[config.mk]
export PLATFORM = asap7
export DESIGN_NAME = disp_hazard_ctrl
export DESIGN_NICKNAME = d
export VERILOG_FILES = /design/src/rtl/disp_hazard_ctrl_pkg.sv /design/src/rtl/disp_hazard_ctrl_oitf.sv /design/src/rtl/disp_hazard_ctrl.sv
export SDC_FILE = /design/constraint.sdc
export NUM_CORES = 1
export LEC_CHECK = 0
export CORE_ASPECT_RATIO = 0.9
export CORE_MARGIN = 2
export CORE_UTILIZATION = 48
export CORNER = BC
export DETAILED_ROUTE_END_ITERATION = 12
export DONT_BUFFER_PORTS = 1
export PLACE_DENSITY_LB_ADDON = 0.3
export SLEW_MARGIN = 25
export SYNTH_ARGS = -nofsm -noshare
export SYNTH_HDL_FRONTEND = slang
export SYNTH_SLANG_ARGS = --single-unit
[constraint.sdc]
# times in ps, capacitances in fF
create_clock -name clk -period 330 [get_ports clk]
set_input_delay 33 -clock clk [delete_from_list [all_inputs] [get_ports clk]]
set_output_delay 33 -clock clk [all_outputs]
set_load 5 [all_outputs]
[src/rtl/disp_hazard_ctrl_pkg.sv]
// Shared types for the dispatch hazard controller.
// FSM encodings, OITF entry layout and a register-match helper.
package disp_hazard_ctrl_pkg;

  localparam int REGADDR_W = 5;

  typedef enum logic [1:0] {
    DISP_ST_RUN   = 2'd0,
    DISP_ST_FLUSH = 2'd1,
    DISP_ST_SWAIT = 2'd2
  } disp_st_e;

  typedef struct packed {
    logic                 vld;
    logic                 rdwen;
    logic [REGADDR_W-1:0] rdidx;
  } oitf_ent_t;

  function automatic logic reg_match(
    input logic                 en,
    input logic [REGADDR_W-1:0] a,
    input logic [REGADDR_W-1:0] b
  );
    return en && (a == b);
  endfunction

endpackage

[src/rtl/disp_hazard_ctrl_oitf.sv]
// Outstanding long-instruction table: in-order FIFO of long ops.
// Count is kept apart from the pointers so full and empty differ.
module disp_oitf
  import disp_hazard_ctrl_pkg::*;
#(
  parameter int OITF_DEPTH = 2,
  parameter int PTR_W      = $clog2(OITF_DEPTH)
) (
  input  logic                  clk,
  input  logic                  rst,
  input  logic                  alloc,
  input  logic                  alloc_rdwen,
  input  logic [REGADDR_W-1:0]  alloc_rdidx,
  input  logic                  ret,
  input  logic                  rs1en,
  input  logic [REGADDR_W-1:0]  rs1_idx,
  input  logic                  rs2en,
  input  logic [REGADDR_W-1:0]  rs2_idx,
  input  logic                  rdwen,
  input  logic [REGADDR_W-1:0]  rdidx,
  output logic [PTR_W-1:0]      wptr,
  output logic                  empty,
  output logic                  full,
  output logic                  ret_rdwen,
  output logic [REGADDR_W-1:0]  ret_rdidx,
  output logic [OITF_DEPTH-1:0] hit
);

  oitf_ent_t        ent [OITF_DEPTH];
  logic [PTR_W-1:0] wptr_q;
  logic [PTR_W-1:0] rptr_q;
  logic [PTR_W:0]   cnt_q;
  logic             pop;

  assign empty = (cnt_q == '0);
  assign full  = (cnt_q == (PTR_W+1)'(OITF_DEPTH));
  assign pop   = ret && !empty;
  assign wptr  = wptr_q;

  assign ret_rdwen = !empty && ent[rptr_q].rdwen;
  assign ret_rdidx = empty ? '0 : ent[rptr_q].rdidx;

  // Per-entry RAW/WAW match; x0 never hazards.
  always_comb begin
    hit = '0;
    for (int i = 0; i < OITF_DEPTH; i++) begin
      hit[i] = ent[i].vld && ent[i].rdwen &&
               (ent[i].rdidx != '0) &&
               (reg_match(rs1en, rs1_idx, ent[i].rdidx) ||
                reg_match(rs2en, rs2_idx, ent[i].rdidx) ||
                reg_match(rdwen, rdidx, ent[i].rdidx));
    end
  end

  // Allocate at tail, free at head, track occupancy.
  always_ff @(posedge clk or negedge rst) begin
    if (!rst) begin
      for (int i = 0; i < OITF_DEPTH; i++)
        ent[i] <= '0;
      wptr_q <= '0;
      rptr_q <= '0;
      cnt_q  <= '0;
    end else begin
      if (alloc) begin
        ent[wptr_q] <= '{vld: 1'b1,
                         rdwen: alloc_rdwen,
                         rdidx: alloc_rdidx};
        wptr_q <= wptr_q + PTR_W'(1);
      end
      if (pop) begin
        ent[rptr_q].vld <= 1'b0;
        rptr_q <= rptr_q + PTR_W'(1);
      end
      if (alloc && !pop)
        cnt_q <= cnt_q + (PTR_W+1)'(1);
      else if (pop && !alloc)
        cnt_q <= cnt_q - (PTR_W+1)'(1);
    end
  end

endmodule

[src/rtl/disp_hazard_ctrl.sv]
// Dispatch controller: gates decode handshake on OITF hazards,
// serialising ops and jump flushes; counts stalled cycles.
module disp_hazard_ctrl
  import disp_hazard_ctrl_pkg::*;
#(
  parameter int OITF_DEPTH = 2,
  parameter int PTR_W      = $clog2(OITF_DEPTH),
  parameter int CNT_W      = 16
) (
  input  logic                 clk,
  input  logic                 rst,
  input  logic                 dec_vld_i,
  output logic                 dec_rdy_o,
  input  logic                 dec_rs1en_i,
  input  logic                 dec_rs2en_i,
  input  logic [REGADDR_W-1:0] dec_rs1_idx_i,
  input  logic [REGADDR_W-1:0] dec_rs2_idx_i,
  input  logic                 dec_rdwen_i,
  input  logic [REGADDR_W-1:0] dec_rdidx_i,
  input  logic                 dec_long_i,
  input  logic                 dec_serial_i,
  output logic                 disp_vld_o,
  input  logic                 disp_rdy_i,
  output logic [PTR_W-1:0]     disp_itag_o,
  input  logic                 jump_flag_i,
  input  logic                 oitf_ret_i,
  output logic                 oitf_ret_rdwen_o,
  output logic [REGADDR_W-1:0] oitf_ret_rdidx_o,
  output logic                 oitf_empty_o,
  output logic                 oitf_full_o,
  output logic [CNT_W-1:0]     stall_cnt_o
);

  disp_st_e              state;
  logic                  ok;
  logic                  hazard;
  logic                  alloc;
  logic [OITF_DEPTH-1:0] hit;

  assign hazard = |hit;

  assign ok = (state == DISP_ST_RUN) && !jump_flag_i && !hazard &&
              !(dec_long_i && oitf_full_o) &&
              !(dec_serial_i && !oitf_empty_o);

  assign disp_vld_o = dec_vld_i && ok;
  assign dec_rdy_o  = disp_rdy_i && ok;
  assign alloc      = disp_vld_o && disp_rdy_i && dec_long_i;

  disp_oitf #(
    .OITF_DEPTH(OITF_DEPTH),
    .PTR_W     (PTR_W)
  ) u_oitf (
    .clk        (clk),
    .rst        (rst),
    .alloc      (alloc),
    .alloc_rdwen(dec_rdwen_i),
    .alloc_rdidx(dec_rdidx_i),
    .ret        (oitf_ret_i),
    .rs1en      (dec_rs1en_i),
    .rs1_idx    (dec_rs1_idx_i),
    .rs2en      (dec_rs2en_i),
    .rs2_idx    (dec_rs2_idx_i),
    .rdwen      (dec_rdwen_i),
    .rdidx      (dec_rdidx_i),
    .wptr       (disp_itag_o),
    .empty      (oitf_empty_o),
    .full       (oitf_full_o),
    .ret_rdwen  (oitf_ret_rdwen_o),
    .ret_rdidx  (oitf_ret_rdidx_o),
    .hit        (hit)
  );

  // Dispatch FSM: one-cycle flush after jump, wait for drain on serial ops.
  always_ff @(posedge clk or negedge rst) begin
    if (!rst) begin
      state <= DISP_ST_RUN;
    end else begin
      unique case (state)
        DISP_ST_RUN: begin
          if (jump_flag_i)
            state <= DISP_ST_FLUSH;
          else if (dec_vld_i && dec_serial_i && !oitf_empty_o)
            state <= DISP_ST_SWAIT;
        end
        DISP_ST_FLUSH:
          state <= DISP_ST_RUN;
        DISP_ST_SWAIT: begin
          if (jump_flag_i)
            state <= DISP_ST_FLUSH;
          else if (oitf_empty_o)
            state <= DISP_ST_RUN;
        end
        default:
          state <= DISP_ST_RUN;
      endcase
    end
  end

  // Saturating count of cycles the decoder is held off.
  always_ff @(posedge clk or negedge rst) begin
    if (!rst)
      stall_cnt_o <= '0;
    else if (dec_vld_i && !dec_rdy_o && (stall_cnt_o != '1))
      stall_cnt_o <= stall_cnt_o + CNT_W'(1);
  end

endmodule

After elaboration in Yosys (flattened, before gate mapping)
Cells that the tools add are included.
{"block": "word_totals", "output_inout_bits": 27, "regBits": 36}
{"block": "op_classes", "bitwise_logic": 2, "n_eq_ne": 11, "magnitude_cmp": 4, "reduce_logical": 51, "n_addsub": 5, "n_mux": 19}
{"operator": "$logic_and A1 B1 Y1", "count": 32}
{"operator": "$eq A5 B5 Y1", "count": 6}
{"operator": "$bwmux W14", "count": 2}
{"operator": "$mux W14", "count": 2}
{"operator": "$mux W6", "count": 3}
{"operator": "$add A16 B1 Y16 const B", "count": 1}
{"operator": "$ne A16 B16 Y1 const B", "count": 1}
{"operator": "$demux W7 S1", "count": 2}
{"operator": "$mux W7", "count": 2}
{"operator": "$mux W2", "count": 6}
{"operator": "$reduce_bool A5 Y1", "count": 2}
{"operator": "$logic_not A1 Y1", "count": 8}
{"operator": "$ne A3 B2 Y1 const B", "count": 2}
{"operator": "$mux W5", "count": 1}
{"operator": "$eq A2 B2 Y1 const B", "count": 2}
{"operator": "$ge A2 B2 Y1 const B", "count": 2}
{"operator": "$logic_not A2 Y1", "count": 2}
{"operator": "$logic_or A1 B1 Y1", "count": 4}
{"operator": "$lt A2 B1 Y1 const B", "count": 2}
{"operator": "$not A1 Y2", "count": 2}
{"operator": "$pmux W2 S2", "count": 1}
{"operator": "$add A1 B1 Y1 const B", "count": 2}
{"operator": "$add A2 B1 Y2 const B", "count": 1}
{"operator": "$reduce_and A2 Y1", "count": 1}
{"operator": "3 further kinds", "count": 3}

Depth between registers and ports, before layout
Gate-level depths: netlist of the first run.
{"block": "depth", "word_depth": 17, "ltp_mapped": 9, "depth_no_buf": 7}

Modules after synthesis
From an unflattened synthesis of the first run, not the netlist that was laid out.
{"block": "unflattened", "hier_cells": 256, "hier_area_um2": 36.217}
{"module": "disp_oitf", "instances": 1, "cells_per_inst": 147, "seq_area_each_um2": 6.823, "area_each_um2": 20.529}
{"module": "disp_hazard_ctrl", "instances": 1, "cells_per_inst": 109, "seq_area_each_um2": 6.823, "area_each_um2": 15.688}

Worst setup path after synthesis of the first run
OpenSTA, ideal clock, no wires.
{"block": "synth_path", "path_type": "register to register", "startpoint": "register stall_cnt_o[1]", "endpoint": "register stall_cnt_o[3]", "slack_ps": 71.5, "path_buffers": 1, "setup_time_ps": 15.6, "required_ps": 314.4, "t_arrival_ps": 243.0, "stages_incl_launch_ff": 9, "path_cell_list": "DFFASRHQNx1 > OR4x2 > OR4x2 > OR3x1 > OAI21x1 > AO31x2 > BUFx6f > OR4x1 > XNOR2x1"}
{"block": "synth_via", "elab_chain_len": 2}
{"item": "start, declared", "line_no": "disp_hazard_ctrl.sv:31", "source": "output logic [CNT_W-1:0] stall_cnt_o"}
{"item": "start signal, assigned", "line_no": "disp_hazard_ctrl.sv:105", "source": "stall_cnt_o <= stall_cnt_o + CNT_W'(1);"}
{"item": "branches (longest 2 deep; another with $add A16 B1 Y16)"}
Parallel ways; which one is timed is not known.
A chain may end at the register's enable or synchronous reset.

Worst setup path in the final report of the first run
{"block": "layout_path", "startpoint": "register u_oitf.ent[7] (netlist bit)", "endpoint": "output port dec_rdy_o"}
{"block": "layout_via", "elab_chain_len": 11}
{"item": "start, declared", "line_no": "disp_hazard_ctrl_oitf.sv:29", "source": "oitf_ent_t ent [OITF_DEPTH];"}
{"item": "start signal, assigned by index", "line_no": "disp_hazard_ctrl_oitf.sv:65", "source": "ent[wptr_q] <= '{vld: 1'b1,"}
{"item": "$eq A5 B5 Y1", "line_no": "disp_hazard_ctrl_pkg.sv:24", "source": "return en && (a == b);"}
{"item": "$logic_and A1 B1 Y1", "line_no": "disp_hazard_ctrl_pkg.sv:24"}
{"item": "$logic_or A1 B1 Y1", "line_no": "disp_hazard_ctrl_oitf.sv:49", "source": "(reg_match(rs1en, rs1_idx, ent[i].rdidx) ||"}
{"item": "$logic_or A1 B1 Y1", "line_no": "disp_hazard_ctrl_oitf.sv:50", "source": "reg_match(rs2en, rs2_idx, ent[i].rdidx) ||"}
{"item": "$logic_and A1 B1 Y1 *", "line_no": "disp_hazard_ctrl_oitf.sv:48", "source": "(ent[i].rdidx != '0) &&"}
{"item": "$reduce_or A2 Y1 *", "line_no": "disp_hazard_ctrl.sv:40", "source": "assign hazard = |hit;"}
{"item": "$logic_not A1 Y1 *", "line_no": "disp_hazard_ctrl.sv:42", "source": "assign ok = (state == DISP_ST_RUN) && !jump_flag_i && !hazard &&"}
{"item": "$logic_and A1 B1 Y1 * (2 in series)", "line_no": "disp_hazard_ctrl.sv:42"}
{"item": "$logic_and A1 B1 Y1 *", "line_no": "disp_hazard_ctrl.sv:43", "source": "!(dec_long_i && oitf_full_o) &&"}
{"item": "$logic_and A1 B1 Y1 *", "line_no": "disp_hazard_ctrl.sv:47", "source": "assign dec_rdy_o = disp_rdy_i && ok;"}
{"item": "end, declared", "line_no": "disp_hazard_ctrl.sv:13", "source": "output logic dec_rdy_o,"}
Every way passes the cells marked *; elsewhere a longest branch is shown, timed or not.

==> impl_metrics.env, run 1 <==
export IMPL_syn_inst=246
export IMPL_die_w_um=13.0
export IMPL_post_drt_via_cell_ratio=6.80
export IMPL_vias=2300
export IMPL_area_growth_synth_to_final_pct=8.46
export IMPL_utilization_pct=54.4
export IMPL_tightest_slew_ps=122
export IMPL_ir_drop_uv=3680
export IMPL_crit_end="dec_rdy_o"
export IMPL_netlist_area_um2=35.0
export IMPL_drive_above_1_share_pct=27.9
export IMPL_max_stage_delay_ps=66
export IMPL_dp_hpwl_um=553
export IMPL_dr_wl_m4_um=94
export IMPL_cts_root_buffer="BUFx2"
export IMPL_crit_type="flip-flop to output port"
export IMPL_place_gp_congestion=0.593
export IMPL_cts_buffer_depth=2
export IMPL_final_cell_area_um2=37.9
export IMPL_fin_nets=305
export IMPL_r2r_end="stall_cnt_o[2]"
export IMPL_core_area_um2=69.8
export IMPL_portBuffers=0
export IMPL_leakage_nw=19.7
export IMPL_start_util_pct=50.1
export IMPL_route_detailed_drc=0
export IMPL_clk_latency_ps=39
export IMPL_worst_path_buf_inv=0
export IMPL_power_switching_w=0.000304
export IMPL_dieHeight_um=12.1
export IMPL_worstPathCellList="AND5x1, OR3x1, OR5x1, OA211x2, AND3x1"
export IMPL_wl_m2_um=257
export IMPL_p_clk_share_pct=13.4
export IMPL_dpl_cell_area_um2=36.7
export IMPL_initialDrtViolationCount=69
export IMPL_critPathLaunchType="flip-flop"
export IMPL_path_clk_slew_ps=26
export IMPL_final_seq_area_um2=13.6
export IMPL_hold_slack_ps=3.93
export IMPL_pre_cts_ws_ps=53.8
export IMPL_finalWirelength_um=710
export IMPL_synth_ff_type="DFFASRHQNx1"
export IMPL_overflow=0
export IMPL_slowest_stage="DFFASRHQNx1"
export IMPL_dieArea_um2=157
export IMPL_finalCriticalPeriod_ps=283
export IMPL_r2r_start="u_oitf.ent[7]"
export IMPL_ys_seq_area_share_pct=39.0
export IMPL_finalCritPeriodShare_pct=85.6
export IMPL_numCtsBuffers=5
export IMPL_yosysUniqueCellTypes=36
export IMPL_drt_pass1_iterations=2
export IMPL_setup_tns_ps=0
export IMPL_grt_pass1_wl_um=1100
export IMPL_track_usage_pct=5.55
export IMPL_crit_fanout=7
export IMPL_antennaDiodeCount=0
export IMPL_syn_area_per_cell_um2=0.142
export IMPL_powerDensity_nw_per_um2=20100
export IMPL_multiInputGateArea_um2=18.0
export IMPL_postCtsSetupRepairBufs=0
export IMPL_pwr_share_seq_pct=43.4
export IMPL_rsz0062_at_grt="no"
export IMPL_fill_cells=396
export IMPL_drv_slew=0
export IMPL_grt_max_degree=37
export IMPL_io_pins=53
export IMPL_core_rowCount=29
export IMPL_highest_layer="M5"
export IMPL_p_int_w=0.000460
export IMPL_cp_top_family="simple AND/OR/NAND/NOR gates"
export IMPL_p_comb_share_pct=43.1
export IMPL_fmax_mhz=3540
export IMPL_max_slew_margin_rel_pct=61.9
export IMPL_cts_tree="built"
export IMPL_r2r_cells=7
export IMPL_endpoint_kind="output port"
export IMPL_cp_depth=5
export IMPL_ant_nets=0
export IMPL_grt_pass1_vias=2109
export IMPL_worstPathRequired_ps=297
export IMPL_worstSetupStartpoint="u_oitf.ent[7]"
export IMPL_finClkSkew_ps=4.33
export IMPL_drv_cap=0
export IMPL_setup_violations=0
export IMPL_cts_max_level=2
export IMPL_dr_wl_m3_um=298
export IMPL_routedWlPerCell_um=2.10
export IMPL_r2r_slack_ps=48
export IMPL_swShare_pct=39.8
export IMPL_ys_ff_latch=36
export IMPL_status="completed"
export IMPL_cts_sinks=36
export IMPL_worst_slack_ps=47.4
export IMPL_hp_class="input pin to flip-flop"
export IMPL_critical_path_arrival_ps=250
export IMPL_synth_async_reset_ratio_pct=100
export IMPL_yosys_warnings=1
export IMPL_finalHoldViolCount=0
[worst register-to-register path: stages (launching register included)]
cell	delay [ps]
DFFASRHQNx1	66
AND5x1	31
OR3x1	22
OR5x1	25
OA211x2	33
AO31x2	29
OR3x4	41
XNOR2x2	21
[state kept, by name, summed over array words and instances (netlist names)]
register       flops
stall_cnt_o       16
u_oitf.ent        14
state              2
u_oitf.cnt_q       2
u_oitf.rptr_q      1
u_oitf.wptr        1
[synth_stat cells (5+ instances only)]
| cell | instances | share of area, % |
|---|---|---|
| BUFx2 | 10 | 2.1 |
| XOR2x2 | 14 | 6.4 |
| NOR2x1 | 12 | 3.0 |
| XNOR2x1 | 7 | 3.5 |
| NAND2x1 | 13 | 3.3 |
| OA21x2 | 5 | 1.5 |
| OA211x2 | 8 | 2.7 |
| XNOR2x2 | 15 | 6.9 |
| AND2x2 | 7 | 1.8 |
| OAI21x1 | 5 | 1.7 |
| OR4x1 | 7 | 2.0 |
| INVx1 | 40 | 5.0 |
| AO21x1 | 16 | 4.0 |
| DFFASRHQNx1 | 36 | 39 |
[timing repair]
item                                   4_1_cts  5_1_grt
resized for setup                            0        0
hold buffers                                 7        0
endpoints found under the hold margin       48        0
[cell type report]
type,instances,area share (%)
tie,36,4.15
sequential,36,36.0
inverter,40,4.61
clock buffer,7,1.77
timing repair buffer,7,1.35
clock inverter,1,0.192
tap,58,4.46
multi-input combinational,153,47.5
[per-stage QoR]
stage,total power [W],instances
2_1_floorplan,0.000669,281
6_report,0.000764,338
3_5_place_dp,0.000661,323
3_3_place_gp,0.000658,323
5_1_grt,0.000791,338
4_1_cts,0.000767,338
[cells by family (layout without fill, tap and decap cells)]
group           Yosys count  count (layout)  share of synthesized area (%)
flops                    36              36                           39.0
compound gates           45              45                           14.6
other cells               1              36                          0.125
buf+inv                  56              55                           9.34
xor+xnor                 36              36                           16.8
simple gates             72              72                           20.1
[placed cells by master, fill, tap and decap left out, types with 3 or more instances in the layout]
cell and n:
NAND2x1 13, OR2x2 3, XNOR2x1 7, OAI21x1 5
DFFASRHQNx1 36, AOI22x1 3, INVx1 40, OR3x1 4
OA211x2 8, XOR2x2 14, OR3x2 3, BUFx2 13
AO21x1 16, AND4x1 4, XNOR2x2 15, TIEHIx1 36
OR5x1 4, AND2x2 7, OR4x1 7, OA21x2 5
AND5x1 4, NOR2x1 12, AND3x1 4
[routing by layer]
layer | up-vias | track usage, %
M1 | 831 | -
M2 | 1256 | 11.9
M3 | 167 | 9.77
M4 | 46 | 3.22
M5 | 0 | 2.63
M6 | 0 | 0
M7 | - | 0
[power groups by stage]
| stage | Sequential (W) | Combinational [W] | Clock (W) |
|---|---|---|---|
| 2_1_floorplan | 0.000261 | 0.000408 | 0 |
| 6_report | 0.000332 | 0.000330 | 0.000103 |
| 4_1_cts | 0.000331 | 0.000332 | 0.000104 |
| 5_1_grt | 0.000338 | 0.000345 | 0.000109 |
| 3_5_place_dp | 0.000336 | 0.000325 | 0 |
| 3_3_place_gp | 0.000335 | 0.000323 | 0 |
[how the worst min path moves through the flow]
stage | start | to | depth (start not counted)
floorplan | rst | stall_cnt_o[0] | 0
global placement | rst | stall_cnt_o[4] | 0
detailed placement | rst | stall_cnt_o[4] | 0
CTS | dec_vld_i | stall_cnt_o[13] | 3
global route | jump_flag_i | state[0] | 2
finish | jump_flag_i | state[0] | 2
(Power assumes the default switching activity.)
==> inputs of run 2 (changes only) <==
--- a/config.mk
+++ b/config.mk
@@ -5,6 +5,7 @@
 export SDC_FILE = /design/constraint.sdc
 export NUM_CORES = 1
 export LEC_CHECK = 0
+export ABC_AREA = 1
 export CORE_ASPECT_RATIO = 0.9
 export CORE_MARGIN = 2
 export CORE_UTILIZATION = 48
@@ -15,4 +16,6 @@
 export SLEW_MARGIN = 25
 export SYNTH_ARGS = -nofsm -noshare
 export SYNTH_HDL_FRONTEND = slang
+export SYNTH_HIERARCHICAL = 1
+export SYNTH_MINIMUM_KEEP_SIZE = 0
 export SYNTH_SLANG_ARGS = --single-unit
==> run 2 against run 1 <==
Net effect: routed wire length up 15%; die area up 12%; total power up 15%; utilization down 1.5 points; cell area up 17%; via count up 12%; hold slack worse by 1.1 ps; largest power group is now combinational cells.
==> impl_metrics.env, run 2 <==
export IMPL_ys_seq_area_share_pct=33.0
export IMPL_synth_top_area_share_pct=33.0
export IMPL_r2r_end="u_oitf/ent[1]"
export IMPL_route_detailed_drc=0
export IMPL_netlist_area_um2=41.4
export IMPL_synth_ff_type="DFFASRHQNx1"
export IMPL_cts_buffer_depth=2
export IMPL_postCtsSetupRepairBufs=0
export IMPL_track_usage_pct=5.59
export IMPL_holdPathEnd="stall_cnt_o[15]"
export IMPL_wl_m2_um=305
export IMPL_powerDensity_nw_per_um2=19900
export IMPL_post_drt_via_cell_ratio=6.55
export IMPL_syn_inst=289
export IMPL_dieArea_um2=177
export IMPL_drt_pass1_iterations=4
export IMPL_path_clk_slew_ps=27
export IMPL_finalCriticalPeriod_ps=304
export IMPL_synth_async_reset_ratio_pct=100
export IMPL_max_stage_delay_ps=67
export IMPL_place_gp_congestion=0.589
export IMPL_critPathLaunchType="flip-flop"
export IMPL_final_common_cell="XOR2x2"
export IMPL_routedWlPerCell_um=2.09
export IMPL_power_total_w=0.000882
export IMPL_grt_pass1_wl_um=1260
export IMPL_worstHoldPathCells=2
export IMPL_finalWirelength_um=818
export IMPL_overflow=0
export IMPL_initialDrtViolationCount=59
export IMPL_setup_violations=0
export IMPL_start_util_pct=49.3
export IMPL_crit_fanout=13
export IMPL_core_area_um2=84.0
export IMPL_dr_wl_m4_um=75
export IMPL_finalCritPeriodShare_pct=92.1
export IMPL_largest_register_ffs=16
export IMPL_drv_slew=0
export IMPL_worstSetupStartpoint="u_oitf/ent[9]"
export IMPL_max_slew_margin_rel_pct=58.9
export IMPL_antennaDiodeCount=0
export IMPL_ir_drop_uv=4740
export IMPL_dieHeight_um=12.8
export IMPL_r2r_start="u_oitf/ent[9]"
export IMPL_cts_root_buffer="BUFx2"
export IMPL_grt_pass1_vias=2314
export IMPL_yosysUniqueCellTypes=30
export IMPL_io_pins=53
export IMPL_setup_tns_ps=0
export IMPL_critical_path_arrival_ps=330
export IMPL_grt_max_degree=37
export IMPL_worstPathRequired_ps=356
export IMPL_status="completed"
export IMPL_rsz0062_at_grt="no"
export IMPL_dr_wl_m3_um=356
export IMPL_ys_ff_latch=36
export IMPL_slowest_stage="DFFASRHQNx1"
export IMPL_fmax_mhz=3290
export IMPL_worstPathCellList="XOR2x2, NAND3x1, NOR2x1, NOR2x1, AOI21x1, NOR2x1, NAND2x1, INVx1, NAND2x1, NOR2x1, AND3x1, NAND2x1, BUFx3, NAND2x1, OA21x2"
export IMPL_numCtsBuffers=5
export IMPL_largest_registers="stall_cnt_o (16), u_oitf/ent (14)"
export IMPL_cts_tree="built"
export IMPL_drive_above_1_share_pct=27.4
export IMPL_synth_most_common_cell="XOR2x2"
export IMPL_synthTopCellsByArea="DFFASRHQNx1 33%, XOR2x2 15%, OAI21x1 8.2%"
export IMPL_finClkSkew_ps=4.24
export IMPL_regMostFlops="stall_cnt_o"
export IMPL_die_w_um=13.8
export IMPL_leakage_nw=24.1
export IMPL_ctsHoldBuffers=8
export IMPL_yosys_area_top_type="DFFASRHQNx1"
export IMPL_fin_nets=353
export IMPL_finalHoldViolCount=0
export IMPL_area_growth_synth_to_final_pct=7.37
export IMPL_core_rowCount=32
export IMPL_syn_area_per_cell_um2=0.143
export IMPL_clk_latency_ps=39
export IMPL_ant_nets=0
export IMPL_cts_max_level=2
export IMPL_yosys_warnings=33
export IMPL_crit_type="flip-flop to flip-flop"
export IMPL_layout_common_cells="39 x XOR2x2, 36 x DFFASRHQNx1, 36 x TIEHIx1"
export IMPL_drv_cap=0
export IMPL_tightest_slew_ps=131
export IMPL_synth_common_cells="39 x XOR2x2, 36 x DFFASRHQNx1, 29 x INVx1, 29 x OAI21x1, 27 x NOR2x1"
export IMPL_r2r_cells=15
export IMPL_dp_hpwl_um=631
export IMPL_vias=2566
export IMPL_utilization_pct=52.9
export IMPL_endpoint_kind="flip-flop"
export IMPL_ctsResizeCount=0
export IMPL_r2r_slack_ps=26
export IMPL_portBuffers=0
export IMPL_cts_sinks=36
export IMPL_hp_class="input pin to flip-flop"
export IMPL_hp_start="disp_rdy_i"
[run 2: how the worst max path moves through the flow]
stage	end	slack (ps)
2_1_floorplan	u_oitf/ent[1]	35
3_3_place_gp	u_oitf/ent[1]	33
3_5_place_dp	u_oitf/ent[1]	32
4_1_cts	u_oitf/ent[1]	25
5_1_grt	u_oitf/ent[1]	14
6_report	u_oitf/ent[1]	26
[run 2: area by class of cell]
| cell class | count | area (um2) |
|---|---|---|
| Clock buffer | 7 | 0.612 |
| Clock inverter | 1 | 0.0875 |
| Fill cell | 458 | 39.6 |
| Inverter | 31 | 1.39 |
| Multi-Input combinational cell | 205 | 24.3 |
| Sequential cell | 36 | 13.6 |
| Tap cell | 64 | 1.87 |
| Tie cell | 36 | 1.57 |
| Timing Repair Buffer | 12 | 0.904 |
[run 2: metal layers]
layer  share of wire (%)  GRT usage, %
M6                     0             0
M5                   9.8          3.24
M4                   9.2          1.94
M3                    44          9.96
M2                    37          12.4
M7                     0             0
[run 2: through the flow]
step	hold slack, ps	area [um2]	cells	worst slack (ps)
6_report	2.81	44.4	392	26.1
5_1_grt	1.31	44.4	392	13.7
4_1_cts	0.309	44.3	390	25.2
3_5_place_dp	17.1	43.0	374	32.3
3_3_place_gp	17.2	43.0	374	33.4
2_1_floorplan	16.1	42.9	323	34.9
[run 2: worst max-delay path: cells and delay by family (launching register included)]
kind	cells	cell delay (ps)
buf+inv	2	32
simple gates	10	129
xor+xnor	1	31
flops	1	67
compound gates	2	26
[run 2: power breakdown]
part           leakage [nW]  switching, W  internal (W)   total, W
registers              4.04     0.0000955      0.000211   0.000306
clock network         0.478     0.0000582     0.0000399  0.0000981
logic                  19.6      0.000243      0.000235   0.000478
total                  24.1      0.000397      0.000486   0.000882
[run 2: logic make-up after synthesis]
family          count (synthesis)  share of synthesized area, %
other cells                     2                         0.211
buf+inv                        46                          7.97
xor+xnor                       47                          18.3
compound gates                 66                          17.1
flops                          36                          33.0
simple gates                   92                          23.4
==> inputs of run 3 (changes only) <==
--- a/config.mk
+++ b/config.mk
@@ -8,7 +8,7 @@
 export ABC_AREA = 1
 export CORE_ASPECT_RATIO = 0.9
 export CORE_MARGIN = 2
-export CORE_UTILIZATION = 48
+export CORE_UTILIZATION = 60
 export CORNER = BC
 export DETAILED_ROUTE_END_ITERATION = 12
 export DONT_BUFFER_PORTS = 1
==> run 3 against run 2 <==
Net effect: die area down 14%; global-route usage up 0.56 points; maximum frequency down 0.99%; cell area down 0.89%; utilization up 14 points; routed wire length down 7.1%; total power down 0.72%; critical path depth unchanged; non-clock buffer count down 2; cell count down 2.6%.
==> impl_metrics.env, run 3 (synthesized netlist as in run 2, its figures left out) <==
export IMPL_cts_tree="built"
export IMPL_final_common_cell="XOR2x2"
export IMPL_fmax_mhz=3260
export IMPL_ctsResizeCount=0
export IMPL_post_drt_via_cell_ratio=6.75
export IMPL_start_util_pct=62.9
export IMPL_cts_buffer_depth=2
export IMPL_finalCriticalPeriod_ps=307
export IMPL_track_usage_pct=6.15
export IMPL_largest_register_ffs=16
export IMPL_regMostFlops="stall_cnt_o"
export IMPL_dp_cells=366
export IMPL_route_detailed_drc=0
export IMPL_fin_nets=351
export IMPL_dpl_cell_area_um2=42.7
export IMPL_leakage_nw=24.0
export IMPL_pwr_share_seq_pct=34.9
export IMPL_path_clk_slew_ps=23
export IMPL_dp_hpwl_um=600
export IMPL_dieHeight_um=11.9
export IMPL_worstPathRequired_ps=354
export IMPL_p_int_w=0.000487
export IMPL_antennaDiodeCount=0
export IMPL_hp_class="input pin to flip-flop"
export IMPL_grt_pass1_wl_um=1210
export IMPL_finClkSkew_ps=4.35
export IMPL_place_gp_congestion=0.572
export IMPL_finalCritPeriodShare_pct=93.0
export IMPL_initialDrtViolationCount=57
export IMPL_drive_above_1_share_pct=27.0
export IMPL_layout_common_cells="39 x XOR2x2, 36 x DFFASRHQNx1, 36 x TIEHIx1"
export IMPL_critPathLaunchType="flip-flop"
export IMPL_overflow=0
export IMPL_finalHoldViolCount=0
export IMPL_endpoint_kind="flip-flop"
export IMPL_area_growth_synth_to_final_pct=6.42
export IMPL_setup_violations=0
export IMPL_routedWlPerCell_um=1.99
export IMPL_power_total_w=0.000876
export IMPL_powerDensity_nw_per_um2=19900
export IMPL_io_pins=53
export IMPL_fin_cells=382
export IMPL_setup_tns_ps=0
export IMPL_vias=2577
export IMPL_hold_slack_ps=1.44
export IMPL_critical_path_arrival_ps=331
export IMPL_portBuffers=0
export IMPL_final_cell_area_um2=44.0
export IMPL_tightest_slew_ps=134
export IMPL_power_switching_w=0.000389
export IMPL_grt_pass1_vias=2432
export IMPL_ir_drop_uv=5060
export IMPL_crit_type="flip-flop to flip-flop"
export IMPL_max_slew_margin_rel_pct=58.0
export IMPL_p_comb_share_pct=54.3
export IMPL_die_w_um=12.8
export IMPL_cts_root_buffer="BUFx2"
export IMPL_finalWirelength_um=760
export IMPL_postCtsSetupRepairBufs=0
export IMPL_dieArea_um2=151
export IMPL_drv_slew=0
export IMPL_grt_max_degree=37
export IMPL_core_rowCount=28
export IMPL_numCtsBuffers=5
export IMPL_swShare_pct=44.4
export IMPL_largest_registers="stall_cnt_o (16), u_oitf/ent (14)"
export IMPL_rsz0062_at_grt="no"
export IMPL_crit_fanout=13
export IMPL_cts_sinks=36
export IMPL_clk_latency_ps=39
export IMPL_drv_cap=0
export IMPL_cts_max_level=2
export IMPL_p_clk_share_pct=10.7
export IMPL_drt_pass1_iterations=3
export IMPL_status="completed"
export IMPL_core_area_um2=65.7
export IMPL_ant_nets=0
==> run 3: cell types whose count changed in the layout (fill, tap and decap cells not counted), sizes merged <==
cell / delta
BUF: -1
INV: -1
==> run 3: per-layer routing <==
metal | wire length (um) | global-route usage (%) | up-vias
M7 | 0 | 0 | -
M6 | 0 | 0 | 0
M5 | 53 | 2.22 | 0
M4 | 75 | 2.51 | 41
M3 | 341 | 11.7 | 165
M2 | 290 | 13.6 | 1426
M1 | - | - | 945
==> run 3: path summary, 6_finish.rpt <==
| kind | from | to | slack, ps | depth (start not counted) |
|---|---|---|---|---|
| worst max-delay path | u_oitf/ent[9] | u_oitf/ent[2] | 23 | 15 |
| worst min-delay path | jump_flag_i | state[1] | 1 | 2 |
| worst max register to register | u_oitf/ent[9] | u_oitf/ent[2] | 23 | 15 |
| worst min register to register | u_oitf/ent[6] | u_oitf/ent[6] | 40 | 1 |
| max in group asynchronous | rst | u_oitf/wptr | 290 | 1 |
| min in group asynchronous | rst | stall_cnt_o[7] | 11 | 1 |
==> run 3: cell type report <==
| class | count | area (um2) |
|---|---|---|
| clock buffer | 8 | 0.685 |
| fill | 352 | 21.7 |
| tap | 56 | 1.63 |
| sequential | 36 | 13.6 |
| timing repair buffer | 10 | 0.758 |
| tie | 36 | 1.57 |
| multi-input combinational | 205 | 24.3 |
| inverter | 31 | 1.39 |
==> run 3: through the flow <==
step                      utilization, %  setup slack [ps]
after floorplan                        -              34.9
after global placement              65.0              35.1
after detailed placement            65.0              31.0
after CTS                           67.0              26.6
after global routing                67.0              15.7
final                               67.0              23.1
==> run 3: repair_timing <==
| item | 4_1_cts | 5_1_grt |
|---|---|---|
| setup endpoints to repair | 0 | 0 |
| endpoints found under the hold margin | 49 | 0 |
| hold buffers | 8 | 0 |
==> run 3: power groups by stage <==
stage / sequential [W] / combinational (W) / clock, W
2_1_floorplan: 0.000254 / 0.000534 / 0
3_3_place_gp: 0.000309 / 0.000467 / 0
3_5_place_dp: 0.000310 / 0.000472 / 0
4_1_cts: 0.000306 / 0.000478 / 0.0000952
5_1_grt: 0.000310 / 0.000495 / 0.0000996
6_report: 0.000306 / 0.000476 / 0.0000940
==> run 3: critical path: stages (launching register included) <==
cell and delay (ps):
DFFASRHQNx1 65, XOR2x2 31, NAND3x1 15, NOR2x1 10
NOR2x1 10, AOI21x1 8, NOR2x1 11, NAND2x1 11
INVx1 9, NAND2x1 13, NOR2x1 12, AND3x1 31
NAND2x1 9, BUFx3 23, NAND2x1 12, OA21x2 17
